`src/rtl/retospect_bs_loader.sv`:
```
// retospect_bs_loader
// Transmit end of the neurochip configuration shift chain. Takes configuration
// bytes from a valid/ready stream, shifts exactly CHAIN_LEN bits LSB-first into
// the chain (bs_in, gated by config_en), reassembles the bits displaced out of
// bs_out into readback bytes, then fires a one-cycle reset_nn and a done pulse.
//
// Ports:
//   clk, reset          clock, synchronous active-high reset
//   start               begin a load (honoured only when idle)
//   in_data/in_valid/in_ready   configuration byte stream, bit 0 shifted first
//   config_en, bs_in    registered chain shift enable and serial data
//   bs_out              serial bit leaving the far end of the chain
//   reset_nn            registered one-cycle neuron/clock restart pulse
//   rb_data/rb_valid    readback byte strobe, first displaced bit in bit 0
//   busy, done          load in progress / one-cycle completion pulse
//   bit_count           bits shifted so far in the current load
module retospect_bs_loader #(
  parameter int CHAIN_LEN = 523,
  parameter int CNT_W     = 10
) (
  input  logic             clk,
  input  logic             reset,
  input  logic             start,
  input  logic [7:0]       in_data,
  input  logic             in_valid,
  output logic             in_ready,
  output logic             config_en,
  output logic             bs_in,
  input  logic             bs_out,
  output logic             reset_nn,
  output logic [7:0]       rb_data,
  output logic             rb_valid,
  output logic             busy,
  output logic             done,
  output logic [CNT_W-1:0] bit_count
);

  localparam logic [CNT_W-1:0] LEN_C    = CNT_W'(CHAIN_LEN);
  localparam logic [CNT_W-1:0] LAST_C   = CNT_W'(CHAIN_LEN - 1);
  localparam logic [CNT_W-1:0] NBYTES_C = CNT_W'((CHAIN_LEN + 7) / 8);

  typedef enum logic [1:0] {S_IDLE, S_LOAD, S_NNPULSE, S_FINISH} state_t;

  state_t           state_q;
  logic [7:0]       hold_q;
  logic             hold_full_q;
  logic [7:0]       sh_q;
  logic [3:0]       sh_cnt_q;
  logic [CNT_W-1:0] acc_cnt_q;
  logic [CNT_W-1:0] bit_cnt_q;
  logic [CNT_W-1:0] rx_cnt_q;
  logic [7:0]       rb_sr_q;
  logic [2:0]       rb_cnt_q;
  logic             config_en_q;
  logic             bs_in_q;
  logic             reset_nn_q;
  logic [7:0]       rb_data_q;
  logic             rb_valid_q;
  logic             busy_q;
  logic             done_q;

  logic             use_hold;
  logic [7:0]       buf_d;
  logic [3:0]       buf_cnt_d;
  logic             emit_d;
  logic             take;
  logic             last_smp;
  logic [7:0]       rb_byte_d;

  // An empty shift buffer draws straight from the hold register in the same
  // cycle, so a byte arriving every 8 cycles keeps config_en continuously high.
  always_comb begin
    in_ready  = (state_q == S_LOAD) && !hold_full_q && (acc_cnt_q < NBYTES_C);
    take      = in_valid && in_ready;
    use_hold  = (sh_cnt_q == 4'd0) && hold_full_q;
    buf_d     = use_hold ? hold_q : sh_q;
    buf_cnt_d = use_hold ? 4'd8 : sh_cnt_q;
    // Pad bits of the last byte are never shifted: the bit_count bound stops them.
    emit_d    = (state_q == S_LOAD) && (buf_cnt_d != 4'd0) && (bit_cnt_q < LEN_C);
    // The sample taken in the cycle of the final registered config_en.
    last_smp  = config_en_q && (rx_cnt_q == LAST_C);
    rb_byte_d = rb_sr_q | (8'(bs_out) << rb_cnt_q);
  end

  always_ff @(posedge clk) begin
    if (reset) begin
      state_q     <= S_IDLE;
      hold_q      <= '0;
      hold_full_q <= 1'b0;
      sh_q        <= '0;
      sh_cnt_q    <= '0;
      acc_cnt_q   <= '0;
      bit_cnt_q   <= '0;
      rx_cnt_q    <= '0;
      rb_sr_q     <= '0;
      rb_cnt_q    <= '0;
      config_en_q <= 1'b0;
      bs_in_q     <= 1'b0;
      reset_nn_q  <= 1'b0;
      rb_data_q   <= '0;
      rb_valid_q  <= 1'b0;
      busy_q      <= 1'b0;
      done_q      <= 1'b0;
    end else begin
      rb_valid_q  <= 1'b0;
      reset_nn_q  <= 1'b0;
      done_q      <= 1'b0;
      config_en_q <= emit_d;

      if (emit_d) begin
        bs_in_q   <= buf_d[0];
        sh_q      <= buf_d >> 1;
        sh_cnt_q  <= buf_cnt_d - 4'd1;
        bit_cnt_q <= bit_cnt_q + 1'b1;
        if (use_hold) hold_full_q <= 1'b0;
      end

      if (take) begin
        hold_q      <= in_data;
        hold_full_q <= 1'b1;
        acc_cnt_q   <= acc_cnt_q + 1'b1;
      end

      // Readback: bit i lands at position i of its byte; the final partial
      // byte goes out with zeros above its last captured bit.
      if (config_en_q) begin
        rx_cnt_q <= rx_cnt_q + 1'b1;
        if ((rb_cnt_q == 3'd7) || last_smp) begin
          rb_data_q  <= rb_byte_d;
          rb_valid_q <= 1'b1;
          rb_sr_q    <= '0;
          rb_cnt_q   <= '0;
        end else begin
          rb_sr_q  <= rb_byte_d;
          rb_cnt_q <= rb_cnt_q + 3'd1;
        end
      end

      case (state_q)
        S_IDLE: begin
          if (start) begin
            state_q     <= S_LOAD;
            busy_q      <= 1'b1;
            bit_cnt_q   <= '0;
            acc_cnt_q   <= '0;
            rx_cnt_q    <= '0;
            hold_full_q <= 1'b0;
            sh_cnt_q    <= '0;
            rb_sr_q     <= '0;
            rb_cnt_q    <= '0;
          end
        end
        S_LOAD: begin
          if (last_smp) begin
            state_q    <= S_NNPULSE;
            reset_nn_q <= 1'b1;
          end
        end
        S_NNPULSE: begin
          state_q <= S_FINISH;
          busy_q  <= 1'b0;
          done_q  <= 1'b1;
        end
        default: state_q <= S_IDLE;
      endcase
    end
  end

  assign config_en = config_en_q;
  assign bs_in     = bs_in_q;
  assign reset_nn  = reset_nn_q;
  assign rb_data   = rb_data_q;
  assign rb_valid  = rb_valid_q;
  assign busy      = busy_q;
  assign done      = done_q;
  assign bit_count = bit_cnt_q;

endmodule

```
`config.mk`:
```
export PLATFORM = asap7
export DESIGN_NAME = retospect_bs_loader
export DESIGN_NICKNAME = d
export VERILOG_FILES = /design/src/rtl/retospect_bs_loader.sv
export SDC_FILE = /design/constraint.sdc
export NUM_CORES = 1
export LEC_CHECK = 0
export BUFFER_PORTS_ARGS = -buffer_cell BUFx2_ASAP7_75t_R
export CORE_ASPECT_RATIO = 1.2
export CORE_MARGIN = 0.5
export CORE_UTILIZATION = 45
export CORNER = TC
export CTS_BUF_LIST = BUFx4_ASAP7_75t_R BUFx8_ASAP7_75t_R
export CTS_CLUSTER_DIAMETER = 25
export CTS_CLUSTER_SIZE = 30
export DETAILED_ROUTE_END_ITERATION = 6
export PLACE_DENSITY = 0.66
export SYNTH_ARGS = -nofsm -noshare
export SYNTH_HDL_FRONTEND = slang
export SYNTH_SLANG_ARGS = --single-unit
```
`constraint.sdc`:
```
# times in ps, capacitances in fF
create_clock -name clk -period 390 [get_ports clk]
set_input_delay 78 -clock clk [delete_from_list [all_inputs] [get_ports clk]]
set_output_delay 78 -clock clk [all_outputs]
set_load 1 [all_outputs]
```
==> impl_metrics.py, run 1 <==
metrics = {
    "cts": {
        "numCtsBuffers": 9,
        "clock_latency_ps": 62,
        "clk_pin_slew_worst_paths_ps": 22,
        "postCtsSetupBuffers": 0,
        "cts-root-buf": "BUFx4",
        "htree_levels": 3,
        "cts_resized": 0,
        "cts_hold_buf": 0,
        "cts_tree": "done",
        "clk_path_buf_depth": 2,
        "cts_num_sinks": 77,
    },
    "logic_synthesis": {
        "synthDistinctLibCells": 26,
        "yosys_warnings": 1,
        "syn_inst": 367,
        "syn_nets": 380,
        "syn_area_per_cell_um2": 0.136,
        "ys_seq_area_share_pct": 45.1,
        "ys_ff_latch": 77,
        "syn_area_um2": 49.8,
    },
    "power_and_ir_drop": {
        "powerDensity_mw_per_mm2": 7300,
        "vdd_drop_max_mv": 2.99,
        "power.leakage_nw": 51.2,
    },
    "route": {
        "wire_per_inst_um": 1.55,
        "viasPerCell": 6.41,
        "drt-total-wl_um": 754,
        "routed-via-count": 3127,
        "drc": 0,
        "drtIter0Drc": 103,
        "ant_nets": 0,
        "firstDrtPassIters": 3,
    },
    "critical_path": {
        "worstSetupPathType": "flip-flop to primary output",
        "slowest_stage": "DFFHQNx1",
        "path_max_fanout": 9,
        "crit_chain": "INVx1 > AND3x1 > AND2x2 > BUFx2",
        "start_kind": "flip-flop",
        "cp_slowest_stage_delay_ps": 80,
        "arrival_ps": 255,
        "end_kind": "primary output",
        "required_ps": 312,
    },
    "sta": {
        "min_period_ps": 333,
        "setup_tns_ps": 0,
        "slew_violations": 0,
        "slew_headroom_pct": 56.6,
        "fmax_ghz": 3.00,
        "setup_slack_ps": 57.2,
        "whs_ps": 45.4,
        "tightestPinTransition_ps": 139,
        "skew_ps": 3.68,
        "period_share_pct": 85.3,
        "hold_viol_final": 0,
        "finalSetupViolations": 0,
        "rsz0062_at_grt": "no",
    },
    "min_path": {
        "min_path_type": "input pin to flip-flop",
    },
    "layout": {
        "layout.nets": 413,
        "n_fill_cell": 556,
        "final_cells": 488,
        "n_antenna_cell": 0,
        "drive_gt1_share_pct": 36.1,
        "area_growth_pct": 11.3,
        "mostFrequentLayoutCell": "DFFHQNx1",
        "layout_common_cells": "DFFHQNx1 (77), INVx1 (45), BUFx2 (37)",
        "final_core_util_pct": 51.1,
    },
    "placed_design": {
        "dpl.cell_count": 473,
        "hpwlAfterDp_um": 546,
        "dp_slack_ps": 95.9,
        "port_buffers": 37,
        "gp_congestion": 0.511,
    },
    "floorplan": {
        "boundaryPins": 38,
        "start_util_pct": 45.9,
        "die_y_um": 12.5,
        "num_rows": 42,
        "die_area_um2": 133,
        "die_w_um": 10.6,
        "core_um2": 108,
    },
    "grt": {
        "grt_max_degree": 25,
        "first_global_vias": 3066,
        "grt_pass1_wl_mm": 1.29,
        "grt-ovfl-total": 0,
        "grt_usage_pct": 7.59,
    },
    "flow_run": {
        "maxCapViolCount": 0,
    },
    "status": {
        "status": "finished clean",
    },
}
==> report_power, final <==
| part | internal (mW) | switching, mW |
|---|---|---|
| Combinational | 0.0112 | 0.0151 |
| Clock | 0.0647 | 0.0740 |
| Sequential | 0.237 | 0.00272 |
==> per-layer routing <==
metal	track usage (%)	wire [µm]
M7	0	0
M6	0	0
M5	3.39	25
M4	1.91	38
M3	15.1	376
M2	16.8	314
==> worst max-delay path: cells and delay by family, from the launching register on <==
family / cells / cell delay (ps)
and+or+nand+nor: 2 / 68
buffers and inverters: 2 / 45
DFF: 1 / 80
==> cells in the mapped netlist <==
cell type / instances / area, µm²
AND2x2: 15 / 1.31
AND2x4: 1 / 0.146
AND3x1: 20 / 1.75
AND4x1: 6 / 0.612
AND5x1: 2 / 0.233
AO21x1: 7 / 0.612
AOI211x1: 11 / 1.92
AOI21x1: 13 / 1.52
BUFx2: 18 / 1.31
BUFx3: 1 / 0.0875
DFFHQNx1: 77 / 22.5
INVx1: 45 / 1.97
NAND2x1: 28 / 2.45
NAND3x1: 1 / 0.160
NOR2x1: 12 / 1.05
NOR3x1: 3 / 0.481
OA211x2: 24 / 2.80
OA21x2: 35 / 3.57
OA22x2: 1 / 0.146
OAI21x1: 9 / 1.05
OR2x2: 6 / 0.525
OR3x1: 11 / 0.962
OR4x1: 11 / 1.12
OR5x1: 2 / 0.233
XNOR2x2: 4 / 0.642
XOR2x2: 4 / 0.642
==> cell type report <==
type / count / area (µm²) / share of cell area, %
Clock buffer: 13 / 1.40 / 2.53
Clock inverter: 2 / 0.117 / 0.211
Inverter: 45 / 1.97 / 3.55
Multi-Input combinational cell: 226 / 23.9 / 43.2
Sequential cell: 77 / 22.5 / 40.5
Tap cell: 84 / 2.45 / 4.42
Timing Repair Buffer: 41 / 3.05 / 5.50
==> final timing paths <==
check | slack (ps) | to | from | cells after the start
worst max-delay path | 57 | in_ready | state_q[0] | 4
worst min-delay path | 45 | hold_q[0] | in_data[0] | 2
worst min register to register | 55 | acc_cnt_q[8] | acc_cnt_q[8] | 1
worst max register to register | 94 | rx_cnt_q[9] | rx_cnt_q[0] | 5
==> state kept, by name (all words and copies together) (netlist names), 2 cells and up <==
| name | flops |
|---|---|
| acc_cnt_q | 10 |
| bit_count | 10 |
| hold_q | 8 |
| rb_cnt_q | 3 |
| rb_data | 8 |
| rb_sr_q | 8 |
| rx_cnt_q | 10 |
| sh_cnt_q | 4 |
| sh_q | 7 |
| state_q | 2 |
==> stage by stage <==
stage | cell area (µm²) | power [mW]
6_report | 55.4 | 0.404
4_1_cts | 55.4 | 0.407
5_1_grt | 55.4 | 0.416
2_1_floorplan | 49.8 | 0.271
3_3_place_gp | 53.9 | 0.276
3_5_place_dp | 53.9 | 0.276
==> logic make-up after synthesis <==
logic type	Yosys count	share of synthesized area, %
AOI/OAI and AO/OA	100	23.4
and+or+nand+nor	118	22.2
buffers and inverters	64	6.77
DFF	77	45.1
xor gates and xnor gates	8	2.58
(Power assumes the default switching activity.)
==> inputs of run 2 (changes only) <==
CORE_UTILIZATION = 24   (was 45)
PLACE_DENSITY = 0.42   (was 0.66)
==> run 2 against run 1 <==
Against the previous run: clock skew is 0.64 ps higher; critical path depth unchanged; sequential cell count did not move; clock power rose by 4%; critical path type unchanged; largest cell class unchanged.
==> impl_metrics.py, run 2 (synthesis gave the netlist of run 1 again) <==
metrics = {
    "status": {
        "status": "finished clean",
    },
    "grt": {
        "grt-ovfl-total": 0,
        "first_global_vias": 3062,
        "grt_max_degree": 25,
        "grt_pass1_wl_mm": 1.44,
        "grt_usage_pct": 4.82,
    },
    "sta": {
        "skew_ps": 4.31,
        "slew_violations": 0,
        "hold_viol_final": 0,
        "setup_slack_ps": 45.8,
        "whs_ps": 42.5,
        "tightestPinTransition_ps": 140,
        "fmax_ghz": 2.91,
        "period_share_pct": 88.3,
        "setup_tns_ps": 0,
        "slew_headroom_pct": 56.2,
        "rsz0062_at_grt": "no",
        "finalSetupViolations": 0,
        "min_period_ps": 344,
    },
    "floorplan": {
        "die_area_um2": 237,
        "die_w_um": 14.1,
        "start_util_pct": 24.3,
        "boundaryPins": 38,
        "die_y_um": 16.8,
        "core_um2": 205,
        "num_rows": 58,
    },
    "power_and_ir_drop": {
        "vdd_drop_max_mv": 1.68,
        "powerDensity_mw_per_mm2": 7290,
        "p_total_uw": 411,
        "power.leakage_nw": 51.2,
    },
    "critical_path": {
        "reg2reg_depth": 5,
        "path_max_fanout": 9,
        "end_kind": "primary output",
        "crit_path_start": "state_q[0]",
        "reg2reg_to": "sh_q[2]",
        "r2r_start": "sh_cnt_q[0]",
        "required_ps": 312,
        "arrival_ps": 266,
        "reg2reg_setup_slack_ps": 92,
        "worstSetupPathType": "flip-flop to primary output",
        "start_kind": "flip-flop",
    },
    "cts": {
        "cts_hold_buf": 0,
        "htree_levels": 3,
        "cts_tree": "done",
        "postCtsSetupBuffers": 0,
        "clk_path_buf_depth": 2,
        "numCtsBuffers": 9,
        "cts-root-buf": "BUFx4",
        "clock_latency_ps": 64,
        "cts_resized": 0,
        "clk_pin_slew_worst_paths_ps": 25,
        "cts_num_sinks": 77,
    },
    "layout": {
        "layout_common_cells": "DFFHQNx1 (77), INVx1 (45), BUFx2 (37)",
        "mostFrequentLayoutCell": "DFFHQNx1",
        "drive_gt1_share_pct": 36.3,
        "layout.nets": 413,
        "n_antenna_cell": 0,
        "final_cells": 521,
        "final_core_util_pct": 27.5,
        "area_growth_pct": 13.3,
        "final_area_um2": 56.4,
    },
    "placed_design": {
        "hpwlAfterDp_um": 611,
        "dpl.cell_count": 505,
        "dpl_cell_area_um2": 54.8,
        "dp_slack_ps": 87.7,
        "port_buffers": 37,
        "gp_congestion": 0.505,
    },
    "route": {
        "viasPerCell": 6.15,
        "wire_per_inst_um": 1.69,
        "drc": 0,
        "drtIter0Drc": 58,
        "drt-total-wl_um": 878,
        "routed-via-count": 3205,
        "firstDrtPassIters": 4,
        "ant_nets": 0,
    },
    "min_path": {
        "worstHoldStart": "in_data[2]",
        "min_path_cells": 2,
        "min_path_type": "input pin to flip-flop",
        "hold_end": "hold_q[2]",
    },
    "flow_run": {
        "maxCapViolCount": 0,
    },
}
==> run 2: worst max path at each step <==
stage,to
detailed placement,rb_cnt_q[1]
floorplan,rx_cnt_q[9]
finish,in_ready
global route,in_ready
CTS,in_ready
global placement,rb_cnt_q[1]
==> run 2: worst max-delay path, cell delays in order (launching register included) <==
cell      delay, ps
DFFHQNx1         82
INVx1            30
AND3x1           44
AND2x2           28
BUFx2            18
==> run 2: routing by layer <==
| metal | wire length, µm | GRT usage [%] | share of wire [%] |
|---|---|---|---|
| M2 | 374 | 11.0 | 43 |
| M3 | 426 | 9.28 | 49 |
| M4 | 48 | 1.31 | 5.5 |
| M5 | 29 | 2.10 | 3.3 |
| M6 | 0 | 0 | 0 |
| M7 | 0 | 0 | 0 |
==> run 2: layout make-up <==
class / instances / area (µm²)
tap: 116 / 3.38
sequential: 77 / 22.5
fill: 972 / 148
timing repair buffer: 41 / 3.05
clock inverter: 4 / 0.277
multi-input combinational: 226 / 23.9
inverter: 45 / 1.97
clock buffer: 12 / 1.30
==> run 2: power breakdown <==
group	switching (mW)	leakage, nW	total (mW)	internal, mW
registers	0.00276	16.9	0.239	0.236
clock network	0.0824	1.83	0.145	0.0627
logic	0.0155	32.5	0.0267	0.0112
==> inputs of run 3 (changes only) <==
--- a/config.mk
+++ b/config.mk
@@ -16,2 +16,3 @@
 export DETAILED_ROUTE_END_ITERATION = 6
+export GPL_ROUTABILITY_DRIVEN = 0
 export PLACE_DENSITY = 0.42
==> constraint.sdc (replaced) <==
# times in ps, capacitances in fF
create_clock -name clk -period 390 [get_ports clk]
set_input_delay 19.5 -clock clk [delete_from_list [all_inputs] [get_ports clk]]
set_output_delay 19.5 -clock clk [all_outputs]
set_load 1 [all_outputs]
==> run 3 against run 2 <==
Against the previous run: count of clock-buffer cells in the layout up 2; die area stayed put; via count unchanged; wire length shrank 0.91%; cell count grew 3.3%; critical path depth grew 1; highest routed layer unchanged; largest power group unchanged; largest cell class unchanged.
==> impl_metrics.py, run 3 (synthesis gave the netlist of run 1 again) <==
metrics = {
    "grt": {
        "first_global_vias": 3134,
        "grt_usage_pct": 4.85,
        "grt_pass1_wl_mm": 1.44,
        "grt_max_degree": 25,
        "grt-ovfl-total": 0,
    },
    "min_path": {
        "worstHoldStart": "reset",
        "min_path_type": "input pin to flip-flop",
    },
    "critical_path": {
        "reg2reg_setup_slack_ps": 95,
        "required_ps": 442,
        "arrival_ps": 347,
        "end_kind": "flip-flop",
        "cp_slowest_stage_delay_ps": 70,
        "r2r_start": "rx_cnt_q[0]",
        "crit_chain": "OR4x1 > OR5x1 > OR3x1 > XOR2x2 > AND2x4",
        "slowest_stage": "DFFHQNx1",
        "crit_path_start": "rx_cnt_q[0]",
        "worstSetupPathType": "flip-flop to flip-flop",
        "start_kind": "flip-flop",
        "path_max_fanout": 5,
    },
    "route": {
        "drc": 0,
        "routed-via-count": 3205,
        "wire_per_inst_um": 1.62,
        "drtIter0Drc": 54,
        "viasPerCell": 5.96,
        "drt-total-wl_um": 870,
        "ant_nets": 0,
        "firstDrtPassIters": 4,
    },
    "status": {
        "status": "finished clean",
    },
    "power_and_ir_drop": {
        "powerDensity_mw_per_mm2": 7240,
        "vdd_drop_max_mv": 1.54,
        "power.leakage_nw": 52.6,
    },
    "cts": {
        "htree_levels": 3,
        "clk_pin_slew_worst_paths_ps": 23,
        "clk_path_buf_depth": 2,
        "cts_resized": 0,
        "cts-root-buf": "BUFx4",
        "cts_num_sinks": 77,
        "numCtsBuffers": 9,
        "clock_latency_ps": 63,
        "cts_tree": "done",
        "postCtsSetupBuffers": 0,
    },
    "sta": {
        "min_period_ps": 295,
        "fmax_ghz": 3.39,
        "slew_headroom_pct": 56.0,
        "hold_viol_final": 0,
        "skew_ps": 3.67,
        "period_share_pct": 75.7,
        "rsz0062_at_grt": "no",
        "tightestPinTransition_ps": 141,
        "slew_violations": 0,
        "finalSetupViolations": 0,
        "whs_ps": 7.77,
        "setup_tns_ps": 0,
    },
    "layout": {
        "final_area_um2": 57.7,
        "drive_gt1_share_pct": 38.9,
        "layout.nets": 431,
        "n_antenna_cell": 0,
        "mostFrequentLayoutCell": "DFFHQNx1",
        "layout_common_cells": "DFFHQNx1 (77), BUFx2 (56), INVx1 (45)",
        "area_growth_pct": 16.0,
        "n_fill_cell": 948,
    },
    "placed_design": {
        "port_buffers": 37,
        "hpwlAfterDp_um": 622,
        "dpl_cell_area_um2": 54.7,
    },
    "flow_run": {
        "maxCapViolCount": 0,
    },
    "floorplan": {
        "die_area_um2": 237,
        "num_rows": 58,
        "start_util_pct": 24.3,
        "boundaryPins": 38,
        "die_y_um": 16.8,
        "core_um2": 205,
        "die_w_um": 14.1,
    },
}
-- run 3: changes by cell type in the layout (fill, tap and decap cells not counted), sizes merged --
cell,previous run,this run
BUF,53,73
INV,49,46
-- run 3: repair_timing --
item / 4_1_cts / 5_1_grt
hold buffers: 19 / 0
endpoints found under the setup margin: 0 / 0
endpoints found under the hold margin: 19 / 0
-- run 3: routing by layer --
layer  share of wire, %  vias up  GRT usage, %  wire [µm]
M6                    0        0             0          0
M3                   50       92          9.45        431
M2                   43     1727          10.7        373
M1                    -     1358             -          -
M5                  3.4        0          2.36         30
M4                  4.0       28          1.34         35
M7                    0        -             0          0
-- run 3: report_power, final --
group	switching (mW)	leakage, nW	internal, mW
Sequential	0.00277	16.9	0.237
Combinational	0.0161	33.7	0.0133
Clock	0.0764	1.99	0.0730
Total	0.0953	52.6	0.323
-- run 3: area by class of cell --
cell class	count	area, µm²	share of cell area, %
repair buffers	59	4.34	7.53
clock buffers	14	1.57	2.73
multi-input cells	226	23.9	41.5
clock inverters	1	0.0729	0.126
inverters	45	1.97	3.41
flip-flops and latches	77	22.5	38.9
well taps	116	3.38	5.86
-- run 3: worst max-delay path: cells and delay by family, from the launching register on --
kind          cells  cell delay, ps
simple gates      4             177
flops             1              70
xor+xnor          1              36
-- run 3: worst paths after layout --
check                               endpoint  cells after the start
worst max register to register   rx_cnt_q[9]                      5
worst max-delay path             rx_cnt_q[9]                      5
worst min register to register  acc_cnt_q[7]                      1
worst min-delay path              state_q[1]                      3
-- run 3: per-stage QoR --
stage / total power, mW / setup WS, ps / instances / utilization [%]
after CTS: 0.423 / 93.0 / 538 / 28.2
after global routing: 0.432 / 81.2 / 538 / 28.2
after detailed placement: 0.276 / 92.9 / 504 / 26.7
final: 0.418 / 94.8 / 538 / 28.2
after floorplan: 0.271 / 102 / 367 / -
after global placement: 0.276 / 96.5 / 504 / 26.7
